<file path="src/rtl/pipe_skid_stage.sv">
// Inter-stage pipeline register with valid/ready flow control and a 2-entry skid buffer.
// Both handshake outputs come from flops, so no combinational ready path crosses the stage.
module pipe_skid_stage #(
    parameter int CTRL_W = 9,
    parameter int DATA_W = 128
) (
    input  logic              CLK,
    input  logic              Reset,
    input  logic              flush,
    input  logic              in_valid,
    output logic              in_ready,
    input  logic [CTRL_W-1:0] in_ctrl,
    input  logic [DATA_W-1:0] in_data,
    output logic              out_valid,
    input  logic              out_ready,
    output logic [CTRL_W-1:0] out_ctrl,
    output logic [DATA_W-1:0] out_data,
    output logic [1:0]        occupancy
);

    typedef enum logic [1:0] {
        EMPTY = 2'd0,
        ONE   = 2'd1,
        TWO   = 2'd2
    } state_t;

    state_t            state_q, state_d;
    logic              in_ready_q, out_valid_q;
    logic [CTRL_W-1:0] m_ctrl_q, m_ctrl_d, s_ctrl_q, s_ctrl_d;
    logic [DATA_W-1:0] m_data_q, m_data_d, s_data_q, s_data_d;
    logic              in_fire, out_fire;

    assign in_fire  = in_valid & in_ready_q;
    assign out_fire = out_valid_q & out_ready;

    // State register; handshake flags are decoded from the next state so they are registered.
    always_ff @(posedge CLK) begin
        if (Reset) begin
            state_q     <= EMPTY;
            in_ready_q  <= 1'b1;
            out_valid_q <= 1'b0;
        end else begin
            state_q     <= state_d;
            in_ready_q  <= (state_d != TWO);
            out_valid_q <= (state_d != EMPTY);
        end
    end

    always_comb begin
        state_d = state_q;
        if (flush) begin
            state_d = EMPTY;
        end else begin
            case (state_q)
                EMPTY: if (in_fire) state_d = ONE;
                ONE: begin
                    if (in_fire && !out_fire)      state_d = TWO;
                    else if (!in_fire && out_fire) state_d = EMPTY;
                end
                TWO:     if (out_fire) state_d = ONE;
                default: state_d = EMPTY;
            endcase
        end
    end

    // Storage moves: M always holds the oldest beat, S only the one absorbed under backpressure.
    always_comb begin
        m_ctrl_d = m_ctrl_q;
        m_data_d = m_data_q;
        s_ctrl_d = s_ctrl_q;
        s_data_d = s_data_q;
        if (!flush) begin
            case (state_q)
                EMPTY: begin
                    if (in_fire) begin
                        m_ctrl_d = in_ctrl;
                        m_data_d = in_data;
                    end
                end
                ONE: begin
                    if (in_fire && out_fire) begin
                        m_ctrl_d = in_ctrl;
                        m_data_d = in_data;
                    end else if (in_fire) begin
                        s_ctrl_d = in_ctrl;
                        s_data_d = in_data;
                    end
                end
                TWO: begin
                    if (out_fire) begin
                        m_ctrl_d = s_ctrl_q;
                        m_data_d = s_data_q;
                    end
                end
                default: ;
            endcase
        end
    end

    always_ff @(posedge CLK) begin
        if (Reset) begin
            m_ctrl_q <= '0;
            m_data_q <= '0;
            s_ctrl_q <= '0;
            s_data_q <= '0;
        end else begin
            m_ctrl_q <= m_ctrl_d;
            m_data_q <= m_data_d;
            s_ctrl_q <= s_ctrl_d;
            s_data_q <= s_data_d;
        end
    end

    // Bubbles carry zero control so downstream sees a harmless no-op.
    always_comb begin
        in_ready  = in_ready_q;
        out_valid = out_valid_q;
        out_ctrl  = out_valid_q ? m_ctrl_q : '0;
        out_data  = m_data_q;
        occupancy = state_q;
    end

endmodule

</file>
<file path="config.mk">
export PLATFORM = ihp-sg13g2
export DESIGN_NAME = pipe_skid_stage
export DESIGN_NICKNAME = d
export VERILOG_FILES = /design/src/rtl/pipe_skid_stage.sv
export SDC_FILE = /design/constraint.sdc
export NUM_CORES = 1
export LEC_CHECK = 0
export BUFFER_PORTS_ARGS = -buffer_cell sg13g2_buf_2
export CAP_MARGIN = 20
export CORE_ASPECT_RATIO = 1.2
export CORE_MARGIN = 22
export CORE_UTILIZATION = 51
export DETAILED_ROUTE_END_ITERATION = 8
export PLACE_DENSITY = 0.79
export SLEW_MARGIN = 20
export SYNTH_ARGS = -nofsm -noshare
export SYNTH_HDL_FRONTEND = slang
export SYNTH_SLANG_ARGS = --single-unit
</file>
<file path="constraint.sdc">
create_clock -name CLK -period 1.25 [get_ports CLK]
set_clock_uncertainty 0.1 [all_clocks]
set_input_delay 0.0625 -clock CLK [delete_from_list [all_inputs] [get_ports CLK]]
set_output_delay 0.0625 -clock CLK [all_outputs]
set_load 0.01 [all_outputs]
</file>
==> report_table.html, run 1 <==
<table>
<tr><th>Metric</th><th>Value</th></tr>
<tr><th colspan="2">Timing</th></tr>
<tr><td>Unrepaired setup endpoints after global routing</td><td>yes</td></tr>
<tr><td>Worst slew pin tran</td><td>0.2563 ns</td></tr>
<tr><td>Final Critical Period</td><td>1.507 ns</td></tr>
<tr><td>Number of failing hold endpoints at the final stage</td><td>0</td></tr>
<tr><td>Worst slew slack as a fraction of its limit</td><td>0.8978</td></tr>
<tr><td>Number of max-fanout violations in the final report</td><td>0</td></tr>
<tr><td>Period Utilization, post-route</td><td>1.205</td></tr>
<tr><td>F_max</td><td>663.7 MHz</td></tr>
<tr><td>Minimum setup slack in the final design</td><td>-0.2567 ns</td></tr>
<tr><td>Fin. max-slew vios</td><td>0</td></tr>
<tr><td>Setup violations, final</td><td>273</td></tr>
<tr><td>Total negative setup slack</td><td>-45.44 ns</td></tr>
<tr><th colspan="2">Clocking</th></tr>
<tr><td>Buffers from clock root to sink, at most</td><td>3</td></tr>
<tr><td>Clock transition at the registers of the reported paths</td><td>0.03 ns</td></tr>
<tr><td>CTS tree</td><td>built</td></tr>
<tr><td>Inserted Clock Buffers</td><td>44</td></tr>
<tr><td>H-tree depth</td><td>3</td></tr>
<tr><td>TritonCTS sink count</td><td>278</td></tr>
<tr><td>Clock latency at the later pin of the worst-skew pair</td><td>0.31 ns</td></tr>
<tr><td>Buffer type at the clock tree root</td><td>sg13g2_buf_8</td></tr>
<tr><th colspan="2">Run status</th></tr>
<tr><td>Status</td><td>finished, violations left</td></tr>
<tr><td>Violations in the final reports</td><td>setup timing</td></tr>
<tr><th colspan="2">Setup path</th></tr>
<tr><td>Critical-path top delay cell</td><td>sg13g2_a221oi_1</td></tr>
<tr><td>Worst Path Required</td><td>1.28 ns</td></tr>
<tr><td>Most frequent cell on the critical path</td><td>sg13g2_buf_4</td></tr>
<tr><td>Critical path buffer and inverter count</td><td>4</td></tr>
<tr><td>Kind of start point of the critical path</td><td>register</td></tr>
<tr><td>Maximum fanout encountered on the critical timing path</td><td>6</td></tr>
<tr><td>Crit path largest cell delay</td><td>0.23 ns</td></tr>
<tr><td>Ordered list of cells on the worst path</td><td>nand3b_1 -&gt; buf_2 -&gt; or2_1 -&gt; a21o_1 -&gt; buf_8 -&gt; buf_4 -&gt; buf_4 -&gt; a221oi_1</td></tr>
<tr><td>Critical path data arrival time</td><td>1.53 ns</td></tr>
<tr><td>Category of cells accounting for the largest share of critical-path delay</td><td>buffers and inverters</td></tr>
<tr><td>Kind of critical path</td><td>reg2reg</td></tr>
<tr><td>Endpoint class of the critical path</td><td>register</td></tr>
<tr><th colspan="2">GRT</th></tr>
<tr><td>Initial antenna violation count</td><td>0</td></tr>
<tr><td>Wire length of the first global-routing pass</td><td>106.8 mm</td></tr>
<tr><td>Pin count of the biggest net entering global routing</td><td>9</td></tr>
<tr><td>Global routing usage on Metal3</td><td>0.1723</td></tr>
<tr><td>Vias in the first global route</td><td>13920</td></tr>
<tr><td>Total overflow reported by the global router</td><td>0</td></tr>
<tr><td>Global router's overall resource usage</td><td>0.1311</td></tr>
<tr><td>Metal4 global-route usage</td><td>0.01565</td></tr>
<tr><td>Metal2 capacity usage during global routing</td><td>0.3607</td></tr>
<tr><td>Most Used Layer, Global Route</td><td>Metal2</td></tr>
<tr><th colspan="2">Synthesis</th></tr>
<tr><td>Register area share after synthesis</td><td>0.5488</td></tr>
<tr><td>Number of distinct standard cells referenced by the synthesized netlist</td><td>24</td></tr>
<tr><td>Syn. warnings</td><td>1</td></tr>
<tr><td>Synthesized area per cell</td><td>17.73 µm²</td></tr>
<tr><td>Synth Instances</td><td>1400</td></tr>
<tr><td>Total standard cell area after synthesis</td><td>24820 µm²</td></tr>
<tr><td>Flip-flop and latch count after synthesis</td><td>278</td></tr>
<tr><th colspan="2">Layout</th></tr>
<tr><td>Final cell area excluding filler cells</td><td>38800 µm²</td></tr>
<tr><td>Filler instances</td><td>1510</td></tr>
<tr><td>Fin nets</td><td>2429</td></tr>
<tr><td>Layout-stage area growth over the synthesis result</td><td>56.33%</td></tr>
<tr><td>Number of diodes</td><td>0</td></tr>
<tr><td>Non-filler instance count after layout</td><td>2291</td></tr>
<tr><td>Share of cells above drive strength 1</td><td>0.3557</td></tr>
<tr><th colspan="2">Routing</th></tr>
<tr><td>Routed length on Metal4</td><td>6.327 mm</td></tr>
<tr><td>Post-detailed-routing wire length</td><td>73.99 mm</td></tr>
<tr><td>Number of search-and-repair iterations in the first detailed-routing pass</td><td>5</td></tr>
<tr><td>Average via count per standard cell</td><td>6.090</td></tr>
<tr><td>Routed wire length on Metal3</td><td>27.16 mm</td></tr>
<tr><td>Total vias in the final route</td><td>13950</td></tr>
<tr><td>Wire length the detailed router placed on Metal2</td><td>40.50 mm</td></tr>
<tr><td>Starting DRT DRC Count</td><td>1109</td></tr>
<tr><td>Wirelength per Cell</td><td>32.29 µm</td></tr>
<tr><td>Number of nets with antenna violations after detailed routing</td><td>0</td></tr>
<tr><td>Remaining DRCs</td><td>0</td></tr>
<tr><th colspan="2">Place</th></tr>
<tr><td>Routability Congestion</td><td>0.5741</td></tr>
<tr><td>Worst-case setup slack after placement</td><td>-0.09182 ns</td></tr>
<tr><td>DPL Wire Length</td><td>44.80 mm</td></tr>
<tr><td>Placed cell area</td><td>30760 µm²</td></tr>
<tr><td>Count of input and output buffers</td><td>282</td></tr>
<tr><td>Number of placed cells counting well taps</td><td>2076</td></tr>
<tr><th colspan="2">Run</th></tr>
<tr><td>Count of max-cap constraint violations</td><td>0</td></tr>
<tr><th colspan="2">Floorplan</th></tr>
<tr><td>I/O pin count</td><td>283</td></tr>
<tr><td>Initial Utilization</td><td>0.5182</td></tr>
<tr><td>Number of tap cells inserted</td><td>0</td></tr>
<tr><td>Area of the core</td><td>47890 µm²</td></tr>
<tr><td>Die area</td><td>70090 µm²</td></tr>
<tr><td>Floorplan die height</td><td>285.7 µm</td></tr>
<tr><td>Number of rows in the core area</td><td>63</td></tr>
<tr><td>Die width</td><td>245.4 µm</td></tr>
<tr><th colspan="2">Pwr</th></tr>
<tr><td>Static leakage power</td><td>0.9985 µW</td></tr>
<tr><td>Worst vdd ir</td><td>18930 µV</td></tr>
<tr><td>Power per Cell Area</td><td>593.6 nW/µm²</td></tr>
<tr><th colspan="2">Worst hold path</th></tr>
<tr><td>HP Class</td><td>in2reg</td></tr>
</table>
==> synth_stat cells, drive strengths merged <==
| cell | number | area, µm² |
|---|---|---|
| a21o | 3 | 38.10 |
| and2 | 10 | 90.72 |
| nand3 | 3 | 27.22 |
| nand2 | 278 | 2018 |
| a21oi | 139 | 1261 |
| mux2 | 137 | 2486 |
| buf | 127 | 1404 |
| dfrbpq | 278 | 13620 |
| nor2b | 1 | 9.072 |
| or2 | 3 | 27.22 |
| nand2b | 1 | 9.072 |
| o21ai | 2 | 18.14 |
| and3 | 1 | 12.70 |
| nor2 | 138 | 1002 |
| a221oi | 137 | 1989 |
| nand3b | 1 | 12.70 |
| inv | 138 | 751.2 |
| tiehi | 1 | 7.258 |
| nor4 | 1 | 21.77 |
| or4 | 1 | 14.52 |
==> worst reg2reg max path, stage by stage (launching register included) <==
cell             delay (ns)
sg13g2_dfrbpq_1        0.20
sg13g2_nand3b_1        0.13
sg13g2_buf_2           0.11
sg13g2_or2_1           0.13
sg13g2_a21o_1          0.14
sg13g2_buf_8           0.11
sg13g2_buf_4           0.10
sg13g2_buf_4           0.09
sg13g2_a221oi_1        0.23
==> state kept, by name, indices dropped and copies added (netlist names) <==
name	count
out_valid	1
s_ctrl_q	9
occupancy	2
m_ctrl_q	9
s_data_q	128
in_ready	1
out_data	128
==> path summary, 6_finish.rpt <==
path | slack [ns] | startpoint | end | cells after the start
worst max register to register | -0.26 | in_ready | out_data[36] | 8
worst min register to register | 0.19 | s_data_q[99] | s_data_q[99] | 2
worst min-delay path | 0.12 | flush | out_data[85] | 4
worst max-delay path | -0.26 | in_ready | out_data[36] | 8
==> area by class of cell <==
type	count	area, µm²	area share
clock buffer	49	2027	0.05224
clock inverter	1	7.258	0.0001871
inverter	138	751.2	0.01936
multi-input combinational	856	10360	0.2670
sequential	278	13620	0.3511
tie	278	2018	0.05200
timing repair buffer	691	10020	0.2581
==> through the flow <==
| step | hold slack (ns) | util | total power (µW) |
|---|---|---|---|
| floorplan | 0.06826 | - | 13620 |
| global placement | 0.1396 | 0.6421 | 14400 |
| detailed placement | 0.1443 | 0.6423 | 14450 |
| CTS | 0.08791 | 0.7950 | 22690 |
| global route | 0.1055 | 0.8101 | 23520 |
| finish | 0.1161 | 0.8101 | 23030 |
==> report_power, final <==
group,switching (µW),internal (µW),total [µW]
Sequential,156,12500,12700
Clock,2760,5160,7930
Combinational,1200,1220,2420
Total,4120,18900,23000
==> kinds of logic after synthesis <==
kind of cell,Yosys count,share of synthesized area
DFF,278,0.5488
and+or+nand+nor,438,0.1307
other,1,0.0002924
muxes,137,0.1002
AOI/OAI and AO/OA,281,0.1332
buffers and inverters,265,0.08685
==> placed cells by master (no fill, tap or decap), types with 7 or more instances in the layout <==
| cell | n |
|---|---|
| sg13g2_nand2_1 | 86 |
| sg13g2_a221oi_1 | 137 |
| sg13g2_dlygate4sd3_1 | 140 |
| sg13g2_a21oi_2 | 114 |
| sg13g2_and2_1 | 7 |
| sg13g2_buf_16 | 91 |
| sg13g2_buf_1 | 97 |
| sg13g2_buf_4 | 34 |
| sg13g2_buf_2 | 309 |
| sg13g2_tiehi | 278 |
| sg13g2_nand2_2 | 192 |
| sg13g2_dfrbpq_1 | 277 |
| sg13g2_buf_8 | 69 |
| sg13g2_a21oi_1 | 25 |
| sg13g2_inv_1 | 138 |
| sg13g2_nor2_1 | 138 |
| sg13g2_mux2_1 | 137 |
==> metal layers <==
metal   up-vias  share of wire
Metal4        2          0.086
Metal3      758           0.37
Metal1     6478              -
Metal5        -       0.000014
Metal2     6715           0.55
==> what timing repair did <==
| item | in CTS | in global routing |
|---|---|---|
| pin swaps | 178 | 96 |
| setup endpoints to repair | 246 | 284 |
| hold buffers | 140 | 0 |
| setup buffers | 20 | 15 |
| resized for setup | 416 | 102 |
| hold endpoints to repair | 249 | 0 |
No activity file was read; power rests on OpenSTA's default activity.
==> run 2: changes to the inputs <==
--- a/config.mk
+++ b/config.mk
@@ -9,9 +9,8 @@
 export CAP_MARGIN = 20
 export CORE_ASPECT_RATIO = 1.2
 export CORE_MARGIN = 22
-export CORE_UTILIZATION = 51
+export CORE_UTILIZATION = 40
 export DETAILED_ROUTE_END_ITERATION = 8
-export PLACE_DENSITY = 0.79
 export SLEW_MARGIN = 20
 export SYNTH_ARGS = -nofsm -noshare
 export SYNTH_HDL_FRONTEND = slang
==> report_table.html, run 2 (same netlist as run 1, synthesis figures left out) <==
<table>
<tr><th>Metric</th><th>Value</th></tr>
<tr><th colspan="2">Run status</th></tr>
<tr><td>Status</td><td>finished, violations left (unchanged)</td></tr>
<tr><td>Violations in the final reports</td><td>setup timing (unchanged)</td></tr>
<tr><th colspan="2">Routing</th></tr>
<tr><td>Average via count per standard cell</td><td>5.350 (was 6.090)</td></tr>
<tr><td>Post-detailed-routing wire length</td><td>59.05 mm (was 73.99 mm)</td></tr>
<tr><td>Wirelength per Cell</td><td>26.02 µm (was 32.29 µm)</td></tr>
<tr><td>Number of nets with antenna violations after detailed routing</td><td>0 (unchanged)</td></tr>
<tr><td>Remaining DRCs</td><td>0 (unchanged)</td></tr>
<tr><td>Starting DRT DRC Count</td><td>641 (was 1109)</td></tr>
<tr><td>Number of search-and-repair iterations in the first detailed-routing pass</td><td>5 (unchanged)</td></tr>
<tr><td>Total vias in the final route</td><td>12140 (was 13950)</td></tr>
<tr><th colspan="2">Floorplan</th></tr>
<tr><td>Number of rows in the core area</td><td>72 (was 63)</td></tr>
<tr><td>Initial Utilization</td><td>0.4016 (was 0.5182)</td></tr>
<tr><td>Area of the core</td><td>61790 µm² (was 47890 µm²)</td></tr>
<tr><td>Die area</td><td>85990 µm² (was 70090 µm²)</td></tr>
<tr><td>Number of tap cells inserted</td><td>0 (unchanged)</td></tr>
<tr><td>I/O pin count</td><td>283 (unchanged)</td></tr>
<tr><td>Floorplan die height</td><td>316.9 µm (was 285.7 µm)</td></tr>
<tr><td>Die width</td><td>271.4 µm (was 245.4 µm)</td></tr>
<tr><th colspan="2">Setup path</th></tr>
<tr><td>Worst Path Required</td><td>1.30 ns (was 1.28 ns)</td></tr>
<tr><td>Startpoint of the worst setup timing path</td><td>occupancy[1] (was in_ready)</td></tr>
<tr><td>R2R Path End</td><td>out_data[3] (was out_data[36])</td></tr>
<tr><td>Kind of critical path</td><td>reg2reg (unchanged)</td></tr>
<tr><td>Kind of start point of the critical path</td><td>register (unchanged)</td></tr>
<tr><td>Endpoint class of the critical path</td><td>register (unchanged)</td></tr>
<tr><td>Worst-case register-to-register setup slack</td><td>-0.16 ns (was -0.26 ns)</td></tr>
<tr><td>Critical path data arrival time</td><td>1.46 ns (was 1.53 ns)</td></tr>
<tr><td>Logic depth of the worst register-to-register path</td><td>8 (unchanged)</td></tr>
<tr><td>Crit Reg-Reg Startpoint</td><td>occupancy[1] (was in_ready)</td></tr>
<tr><td>Maximum fanout encountered on the critical timing path</td><td>6 (unchanged)</td></tr>
<tr><th colspan="2">Place</th></tr>
<tr><td>Count of input and output buffers</td><td>282 (unchanged)</td></tr>
<tr><td>DPL Wire Length</td><td>45.68 mm (was 44.80 mm)</td></tr>
<tr><td>Worst-case setup slack after placement</td><td>-0.1469 ns (was -0.09182 ns)</td></tr>
<tr><td>Routability Congestion</td><td>0.5488 (was 0.5741)</td></tr>
<tr><td>Number of placed cells counting well taps</td><td>2070 (was 2076)</td></tr>
<tr><th colspan="2">Timing</th></tr>
<tr><td>Worst slew slack as a fraction of its limit</td><td>0.9211 (was 0.8978)</td></tr>
<tr><td>Setup violations, final</td><td>264 (was 273)</td></tr>
<tr><td>F_max</td><td>710.6 MHz (was 663.7 MHz)</td></tr>
<tr><td>Unrepaired setup endpoints after global routing</td><td>yes (unchanged)</td></tr>
<tr><td>Fin. max-slew vios</td><td>0 (unchanged)</td></tr>
<tr><td>Worst slew pin tran</td><td>0.1978 ns (was 0.2563 ns)</td></tr>
<tr><td>Total negative setup slack</td><td>-20.22 ns (was -45.44 ns)</td></tr>
<tr><td>Worst hold slack across all endpoints</td><td>0.002064 ns (was 0.1161 ns)</td></tr>
<tr><td>Minimum setup slack in the final design</td><td>-0.1572 ns (was -0.2567 ns)</td></tr>
<tr><td>Final Critical Period</td><td>1.407 ns (was 1.507 ns)</td></tr>
<tr><td>Period Utilization, post-route</td><td>1.126 (was 1.205)</td></tr>
<tr><td>Number of max-fanout violations in the final report</td><td>0 (unchanged)</td></tr>
<tr><td>Number of failing hold endpoints at the final stage</td><td>0 (unchanged)</td></tr>
<tr><th colspan="2">Clocking</th></tr>
<tr><td>CTS tree</td><td>built (unchanged)</td></tr>
<tr><td>Clock transition at the registers of the reported paths</td><td>0.03 ns (about the same)</td></tr>
<tr><td>Inserted Clock Buffers</td><td>44 (unchanged)</td></tr>
<tr><td>H-tree depth</td><td>3 (unchanged)</td></tr>
<tr><td>Buffers from clock root to sink, at most</td><td>3 (unchanged)</td></tr>
<tr><td>Buffer type at the clock tree root</td><td>sg13g2_buf_8 (unchanged)</td></tr>
<tr><td>TritonCTS sink count</td><td>278 (unchanged)</td></tr>
<tr><td>Clock latency at the later pin of the worst-skew pair</td><td>0.31 ns (about the same)</td></tr>
<tr><th colspan="2">Layout</th></tr>
<tr><td>Leading cell types in the layout, fill and taps excluded</td><td>320 x sg13g2_buf_2, 278 x sg13g2_tiehi, 277 x sg13g2_nand2_1, 277 x sg13g2_dfrbpq_1, 139 x sg13g2_a21oi_1 (was 309 x sg13g2_buf_2, 278 x sg13g2_tiehi, 277 x sg13g2_dfrbpq_1)</td></tr>
<tr><td>Fin nets</td><td>2407 (was 2429)</td></tr>
<tr><td>Share of cells above drive strength 1</td><td>0.2164 (was 0.3557)</td></tr>
<tr><td>Number of diodes</td><td>0 (unchanged)</td></tr>
<tr><td>Non-filler instance count after layout</td><td>2269 (was 2291)</td></tr>
<tr><td>Most common library cell in the layout ignoring fill and taps</td><td>sg13g2_buf_2 (unchanged)</td></tr>
<tr><td>Filler instances</td><td>3176 (was 1510)</td></tr>
<tr><td>Layout-stage area growth over the synthesis result</td><td>44.96% (was 56.33%)</td></tr>
<tr><th colspan="2">Worst hold path</th></tr>
<tr><td>HP Class</td><td>in2reg (unchanged)</td></tr>
<tr><td>Hold path startpoint</td><td>Reset (was flush)</td></tr>
<tr><td>Depth of the worst hold-timing path</td><td>3 (was 4)</td></tr>
<tr><td>Destination of the worst hold path</td><td>s_data_q[19] (was out_data[85])</td></tr>
<tr><th colspan="2">Pwr</th></tr>
<tr><td>Power per Cell Area</td><td>630.6 nW/µm² (was 593.6 nW/µm²)</td></tr>
<tr><td>Static leakage power</td><td>1.897 µW (was 0.9985 µW)</td></tr>
<tr><td>Worst vdd ir</td><td>12680 µV (was 18930 µV)</td></tr>
<tr><th colspan="2">Run</th></tr>
<tr><td>Count of max-cap constraint violations</td><td>0 (unchanged)</td></tr>
<tr><th colspan="2">GRT</th></tr>
<tr><td>Initial antenna violation count</td><td>0 (unchanged)</td></tr>
<tr><td>Global router's overall resource usage</td><td>0.08840 (was 0.1311)</td></tr>
<tr><td>Pin count of the biggest net entering global routing</td><td>9 (unchanged)</td></tr>
<tr><td>Total overflow reported by the global router</td><td>0 (unchanged)</td></tr>
<tr><td>Wire length of the first global-routing pass</td><td>89.59 mm (was 106.8 mm)</td></tr>
<tr><td>Vias in the first global route</td><td>12730 (was 13920)</td></tr>
</table>
## run 2: cell count changes in the layout (fill, tap and decap cells not counted), moves of 2 or more
cell / before / now
sg13g2_buf_16: 91 / 55
sg13g2_a21oi_2: 114 / 0
sg13g2_buf_1: 97 / 94
sg13g2_nand2_1: 86 / 277
sg13g2_buf_8: 69 / 65
sg13g2_dlygate4sd3_1: 140 / 138
sg13g2_and2_1: 7 / 10
sg13g2_buf_4: 34 / 46
sg13g2_nand2_2: 192 / 1
sg13g2_and2_2: 3 / 0
sg13g2_a21oi_1: 25 / 139
sg13g2_buf_2: 309 / 320
## run 2: critical path, stage by stage (launching register included)
cell	delay (ns)
sg13g2_dfrbpq_2	0.18
sg13g2_buf_1	0.09
sg13g2_nand3_1	0.10
sg13g2_a21o_1	0.15
sg13g2_a21o_1	0.16
sg13g2_buf_8	0.12
sg13g2_buf_16	0.09
sg13g2_buf_8	0.07
sg13g2_a221oi_1	0.18
## run 2: stage by stage
step | util | power (µW) | cell area (µm²)
finish | 0.5822 | 22680 | 35970
global route | 0.5822 | 23340 | 35970
CTS | 0.5813 | 22780 | 35920
detailed placement | 0.5020 | 14520 | 31020
global placement | 0.5020 | 14500 | 31020
floorplan | - | 13620 | 26830
## run 2: layout make-up
class	count	area [µm²]	area share
multi-input combinational	856	9043	0.2514
clock inverter	1	7.258	0.0002017
inverter	138	751.2	0.02088
timing repair buffer	669	8508	0.2365
tie	278	2018	0.05609
sequential	278	13620	0.3786
clock buffer	49	2027	0.05634
## run 2: timing repair
| action | CTS | global route |
|---|---|---|
| endpoints found under the setup margin | 271 | 282 |
| pin swaps | 94 | 30 |
| endpoints found under the hold margin | 265 | 0 |
| cloned | 0 | 0 |
| setup buffers | 9 | 5 |
| hold buffers | 138 | 0 |
| resized for setup | 62 | 8 |
## run 2: metal layers
metal	routed length [µm]	global-route usage	share of wire
Metal5	12	0	0.00020
Metal4	1498	0.002226	0.025
Metal3	24890	0.1351	0.42
Metal2	32650	0.2252	0.55
## run 2: where the power goes
part,switching (µW),internal [µW]
Clock,2690,5160
Sequential,132,12500
Combinational,1010,1160
Total,3830,18900
## run 2: how the worst max path moves through the flow
stage | endpoint
floorplan | out_data[100]
finish | out_data[3]
detailed placement | out_data[53]
global placement | out_data[42]
CTS | out_data[114]
global route | out_data[3]
==> run 3: changes to the inputs <==
==> constraint.sdc (replaced) <==
create_clock -name CLK -period 1.7 [get_ports CLK]
set_clock_uncertainty 0.1 [all_clocks]
set_input_delay 0.085 -clock CLK [delete_from_list [all_inputs] [get_ports CLK]]
set_output_delay 0.085 -clock CLK [all_outputs]
set_load 0.01 [all_outputs]
==> report_table.html, run 3 (same netlist as run 1, synthesis figures left out) <==
<table>
<tr><th>Metric</th><th>Value</th></tr>
<tr><th colspan="2">Layout</th></tr>
<tr><td>Filler instances</td><td>3333 (was 3176)</td></tr>
<tr><td>Layout-stage area growth over the synthesis result</td><td>37.76% (was 44.96%)</td></tr>
<tr><td>Share of cells above drive strength 1</td><td>0.1730 (was 0.2164)</td></tr>
<tr><td>Fin nets</td><td>2375 (was 2407)</td></tr>
<tr><td>Most common library cell in the layout ignoring fill and taps</td><td>sg13g2_buf_2 (unchanged)</td></tr>
<tr><td>Number of diodes</td><td>0 (unchanged)</td></tr>
<tr><td>Leading cell types in the layout, fill and taps excluded</td><td>314 x sg13g2_buf_2, 278 x sg13g2_nand2_1, 278 x sg13g2_dfrbpq_1, 278 x sg13g2_tiehi, 161 x sg13g2_buf_1 (was 320 x sg13g2_buf_2, 278 x sg13g2_tiehi, 277 x sg13g2_nand2_1, 277 x sg13g2_dfrbpq_1, 139 x sg13g2_a21oi_1)</td></tr>
<tr><th colspan="2">Run</th></tr>
<tr><td>Count of max-cap constraint violations</td><td>0 (unchanged)</td></tr>
<tr><th colspan="2">Clocking</th></tr>
<tr><td>Buffers from clock root to sink, at most</td><td>3 (unchanged)</td></tr>
<tr><td>Clock transition at the registers of the reported paths</td><td>0.03 ns (about the same)</td></tr>
<tr><td>Inserted Clock Buffers</td><td>44 (unchanged)</td></tr>
<tr><td>Clock latency at the later pin of the worst-skew pair</td><td>0.31 ns (about the same)</td></tr>
<tr><td>CTS tree</td><td>built (unchanged)</td></tr>
<tr><td>TritonCTS sink count</td><td>278 (unchanged)</td></tr>
<tr><td>Buffer type at the clock tree root</td><td>sg13g2_buf_8 (unchanged)</td></tr>
<tr><td>H-tree depth</td><td>3 (unchanged)</td></tr>
<tr><th colspan="2">Floorplan</th></tr>
<tr><td>Die area</td><td>85990 µm² (unchanged)</td></tr>
<tr><td>I/O pin count</td><td>283 (unchanged)</td></tr>
<tr><td>Initial Utilization</td><td>0.4016 (unchanged)</td></tr>
<tr><td>Number of tap cells inserted</td><td>0 (unchanged)</td></tr>
<tr><td>Floorplan die height</td><td>316.9 µm (unchanged)</td></tr>
<tr><td>Area of the core</td><td>61790 µm² (unchanged)</td></tr>
<tr><td>Die width</td><td>271.4 µm (unchanged)</td></tr>
<tr><td>Number of rows in the core area</td><td>72 (unchanged)</td></tr>
<tr><th colspan="2">Setup path</th></tr>
<tr><td>Critical-path top delay cell</td><td>sg13g2_dfrbpq_1 (was sg13g2_dfrbpq_2)</td></tr>
<tr><td>Kind of critical path</td><td>reg2reg (unchanged)</td></tr>
<tr><td>Crit path largest cell delay</td><td>0.21 ns (was 0.18 ns)</td></tr>
<tr><td>Worst Path Required</td><td>1.76 ns (was 1.30 ns)</td></tr>
<tr><td>Ordered list of cells on the worst path</td><td>nand3b_1 -&gt; buf_4 -&gt; a21o_1 -&gt; a21o_1 -&gt; buf_8 -&gt; buf_8 -&gt; buf_1 -&gt; a221oi_1 (was buf_1 -&gt; nand3_1 -&gt; a21o_1 -&gt; a21o_1 -&gt; buf_8 -&gt; buf_16 -&gt; buf_8 -&gt; a221oi_1)</td></tr>
<tr><td>Critical path data arrival time</td><td>1.59 ns (was 1.46 ns)</td></tr>
<tr><td>Category of cells accounting for the largest share of critical-path delay</td><td>compound AO/OA/AOI/OAI gates (unchanged)</td></tr>
<tr><td>Endpoint class of the critical path</td><td>register (unchanged)</td></tr>
<tr><td>Maximum fanout encountered on the critical timing path</td><td>8 (was 6)</td></tr>
<tr><td>Kind of start point of the critical path</td><td>register (unchanged)</td></tr>
<tr><td>Critical path buffer and inverter count</td><td>4 (unchanged)</td></tr>
<tr><th colspan="2">Timing</th></tr>
<tr><td>Unrepaired setup endpoints after global routing</td><td>no (was yes)</td></tr>
<tr><td>Worst slew pin tran</td><td>0.2210 ns (was 0.1978 ns)</td></tr>
<tr><td>Setup violations, final</td><td>0 (was 264)</td></tr>
<tr><td>Fin. max-slew vios</td><td>0 (unchanged)</td></tr>
<tr><td>Period Utilization, post-route</td><td>0.9011 (was 1.126)</td></tr>
<tr><td>Final Critical Period</td><td>1.532 ns (was 1.407 ns)</td></tr>
<tr><td>Worst hold slack across all endpoints</td><td>0.1268 ns (was 0.002064 ns)</td></tr>
<tr><td>Total negative setup slack</td><td>0 ns (was -20.22 ns)</td></tr>
<tr><td>Number of failing hold endpoints at the final stage</td><td>0 (unchanged)</td></tr>
<tr><td>Number of max-fanout violations in the final report</td><td>0 (unchanged)</td></tr>
<tr><td>F_max</td><td>652.8 MHz (was 710.6 MHz)</td></tr>
<tr><td>Worst slew slack as a fraction of its limit</td><td>0.9118 (was 0.9211)</td></tr>
<tr><th colspan="2">GRT</th></tr>
<tr><td>Wire length of the first global-routing pass</td><td>88.59 mm (was 89.59 mm)</td></tr>
<tr><td>Global router's overall resource usage</td><td>0.08742 (was 0.08840)</td></tr>
<tr><td>Vias in the first global route</td><td>12810 (was 12730)</td></tr>
<tr><td>Initial antenna violation count</td><td>0 (unchanged)</td></tr>
<tr><td>Pin count of the biggest net entering global routing</td><td>9 (unchanged)</td></tr>
<tr><td>Total overflow reported by the global router</td><td>0 (unchanged)</td></tr>
<tr><th colspan="2">Pwr</th></tr>
<tr><td>Static leakage power</td><td>1.949 µW (was 1.897 µW)</td></tr>
<tr><td>Worst vdd ir</td><td>10510 µV (was 12680 µV)</td></tr>
<tr><td>Post-layout power</td><td>16480 µW (was 22680 µW)</td></tr>
<tr><td>Power per Cell Area</td><td>481.9 nW/µm² (was 630.6 nW/µm²)</td></tr>
<tr><th colspan="2">Routing</th></tr>
<tr><td>Total vias in the final route</td><td>12010 (was 12140)</td></tr>
<tr><td>Remaining DRCs</td><td>0 (unchanged)</td></tr>
<tr><td>Wirelength per Cell</td><td>25.73 µm (was 26.02 µm)</td></tr>
<tr><td>Post-detailed-routing wire length</td><td>57.57 mm (was 59.05 mm)</td></tr>
<tr><td>Number of search-and-repair iterations in the first detailed-routing pass</td><td>5 (unchanged)</td></tr>
<tr><td>Average via count per standard cell</td><td>5.367 (was 5.350)</td></tr>
<tr><td>Number of nets with antenna violations after detailed routing</td><td>0 (unchanged)</td></tr>
<tr><td>Starting DRT DRC Count</td><td>571 (was 641)</td></tr>
<tr><th colspan="2">Worst hold path</th></tr>
<tr><td>HP Class</td><td>in2reg (unchanged)</td></tr>
<tr><th colspan="2">Run status</th></tr>
<tr><td>Status</td><td>completed (was finished, violations left)</td></tr>
<tr><th colspan="2">Place</th></tr>
<tr><td>Routability Congestion</td><td>0.5427 (was 0.5488)</td></tr>
<tr><td>Count of input and output buffers</td><td>282 (unchanged)</td></tr>
<tr><td>DPL Wire Length</td><td>45.40 mm (was 45.68 mm)</td></tr>
</table>
run 3: cell types whose count changed in the layout (fill, tap and decap cells not counted):
| cell | before | now |
|---|---|---|
| sg13g2_buf_1 | 94 | 161 |
| sg13g2_buf_8 | 65 | 21 |
| sg13g2_buf_4 | 46 | 10 |
| sg13g2_buf_16 | 55 | 40 |
| sg13g2_buf_2 | 320 | 314 |
| sg13g2_dlygate4sd3_1 | 138 | 140 |
| sg13g2_dfrbpq_1 | 277 | 278 |
| sg13g2_dfrbpq_2 | 1 | 0 |
| sg13g2_nand2_1 | 277 | 278 |
| sg13g2_nand2_2 | 1 | 0 |
| sg13g2_nor2b_1 | 0 | 1 |
| sg13g2_nor2b_2 | 1 | 0 |
run 3: routing by layer:
layer,vias to the layer above,share of wire,routed length [µm],track usage
Metal1,6360,-,-,-
Metal2,5424,0.55,31550,0.2240
Metal4,2,0.027,1553,0.002375
Metal3,220,0.42,24460,0.1324
Metal5,-,0.000087,5,0
run 3: worst paths after layout:
path | startpoint | end | slack (ns) | depth (start not counted)
setup / recovery | occupancy[1] | out_data[108] | 0.17 | 8
hold / removal | flush | out_data[122] | 0.13 | 4
setup reg to reg | occupancy[1] | out_data[108] | 0.17 | 8
hold reg to reg | s_data_q[30] | s_data_q[30] | 0.19 | 2
run 3: per-stage QoR:
stage	setup WS, ns	std cells	util	instance area, µm²
floorplan	0.4350	1677	-	26830
global placement	0.2008	2046	0.4831	29850
detailed placement	0.1398	2046	0.4831	29850
CTS	0.1218	2236	0.5530	34170
global route	0.07155	2237	0.5533	34190
finish	0.1681	2237	0.5533	34190
run 3: worst min-delay path: cells and delay by family:
kind            cells  cell delay [ns]
buf+inv             2             0.23
simple gates        1             0.10
compound gates      1             0.09
run 3: report_power, final:
part	switching [µW]	total [µW]	internal (µW)
sequential	100	9310	9210
combinational	702	1390	685
clock	1980	5780	3800
total	2780	16500	13700
run 3: cell type report:
class	count	area, µm²	area share
sequential	278	13620	0.3983
multi-input combinational	856	9036	0.2643
timing repair buffer	637	6731	0.1969
clock buffer	49	2027	0.05928
tie	278	2018	0.05901
inverter	138	751.2	0.02197
clock inverter	1	7.258	0.0002123
run 3: what timing repair did:
item,4_1_cts,5_1_grt
setup buffers,0,1
endpoints found under the setup margin,0,4
hold buffers,140,0
endpoints found under the hold margin,248,0
gates resized for setup,0,1
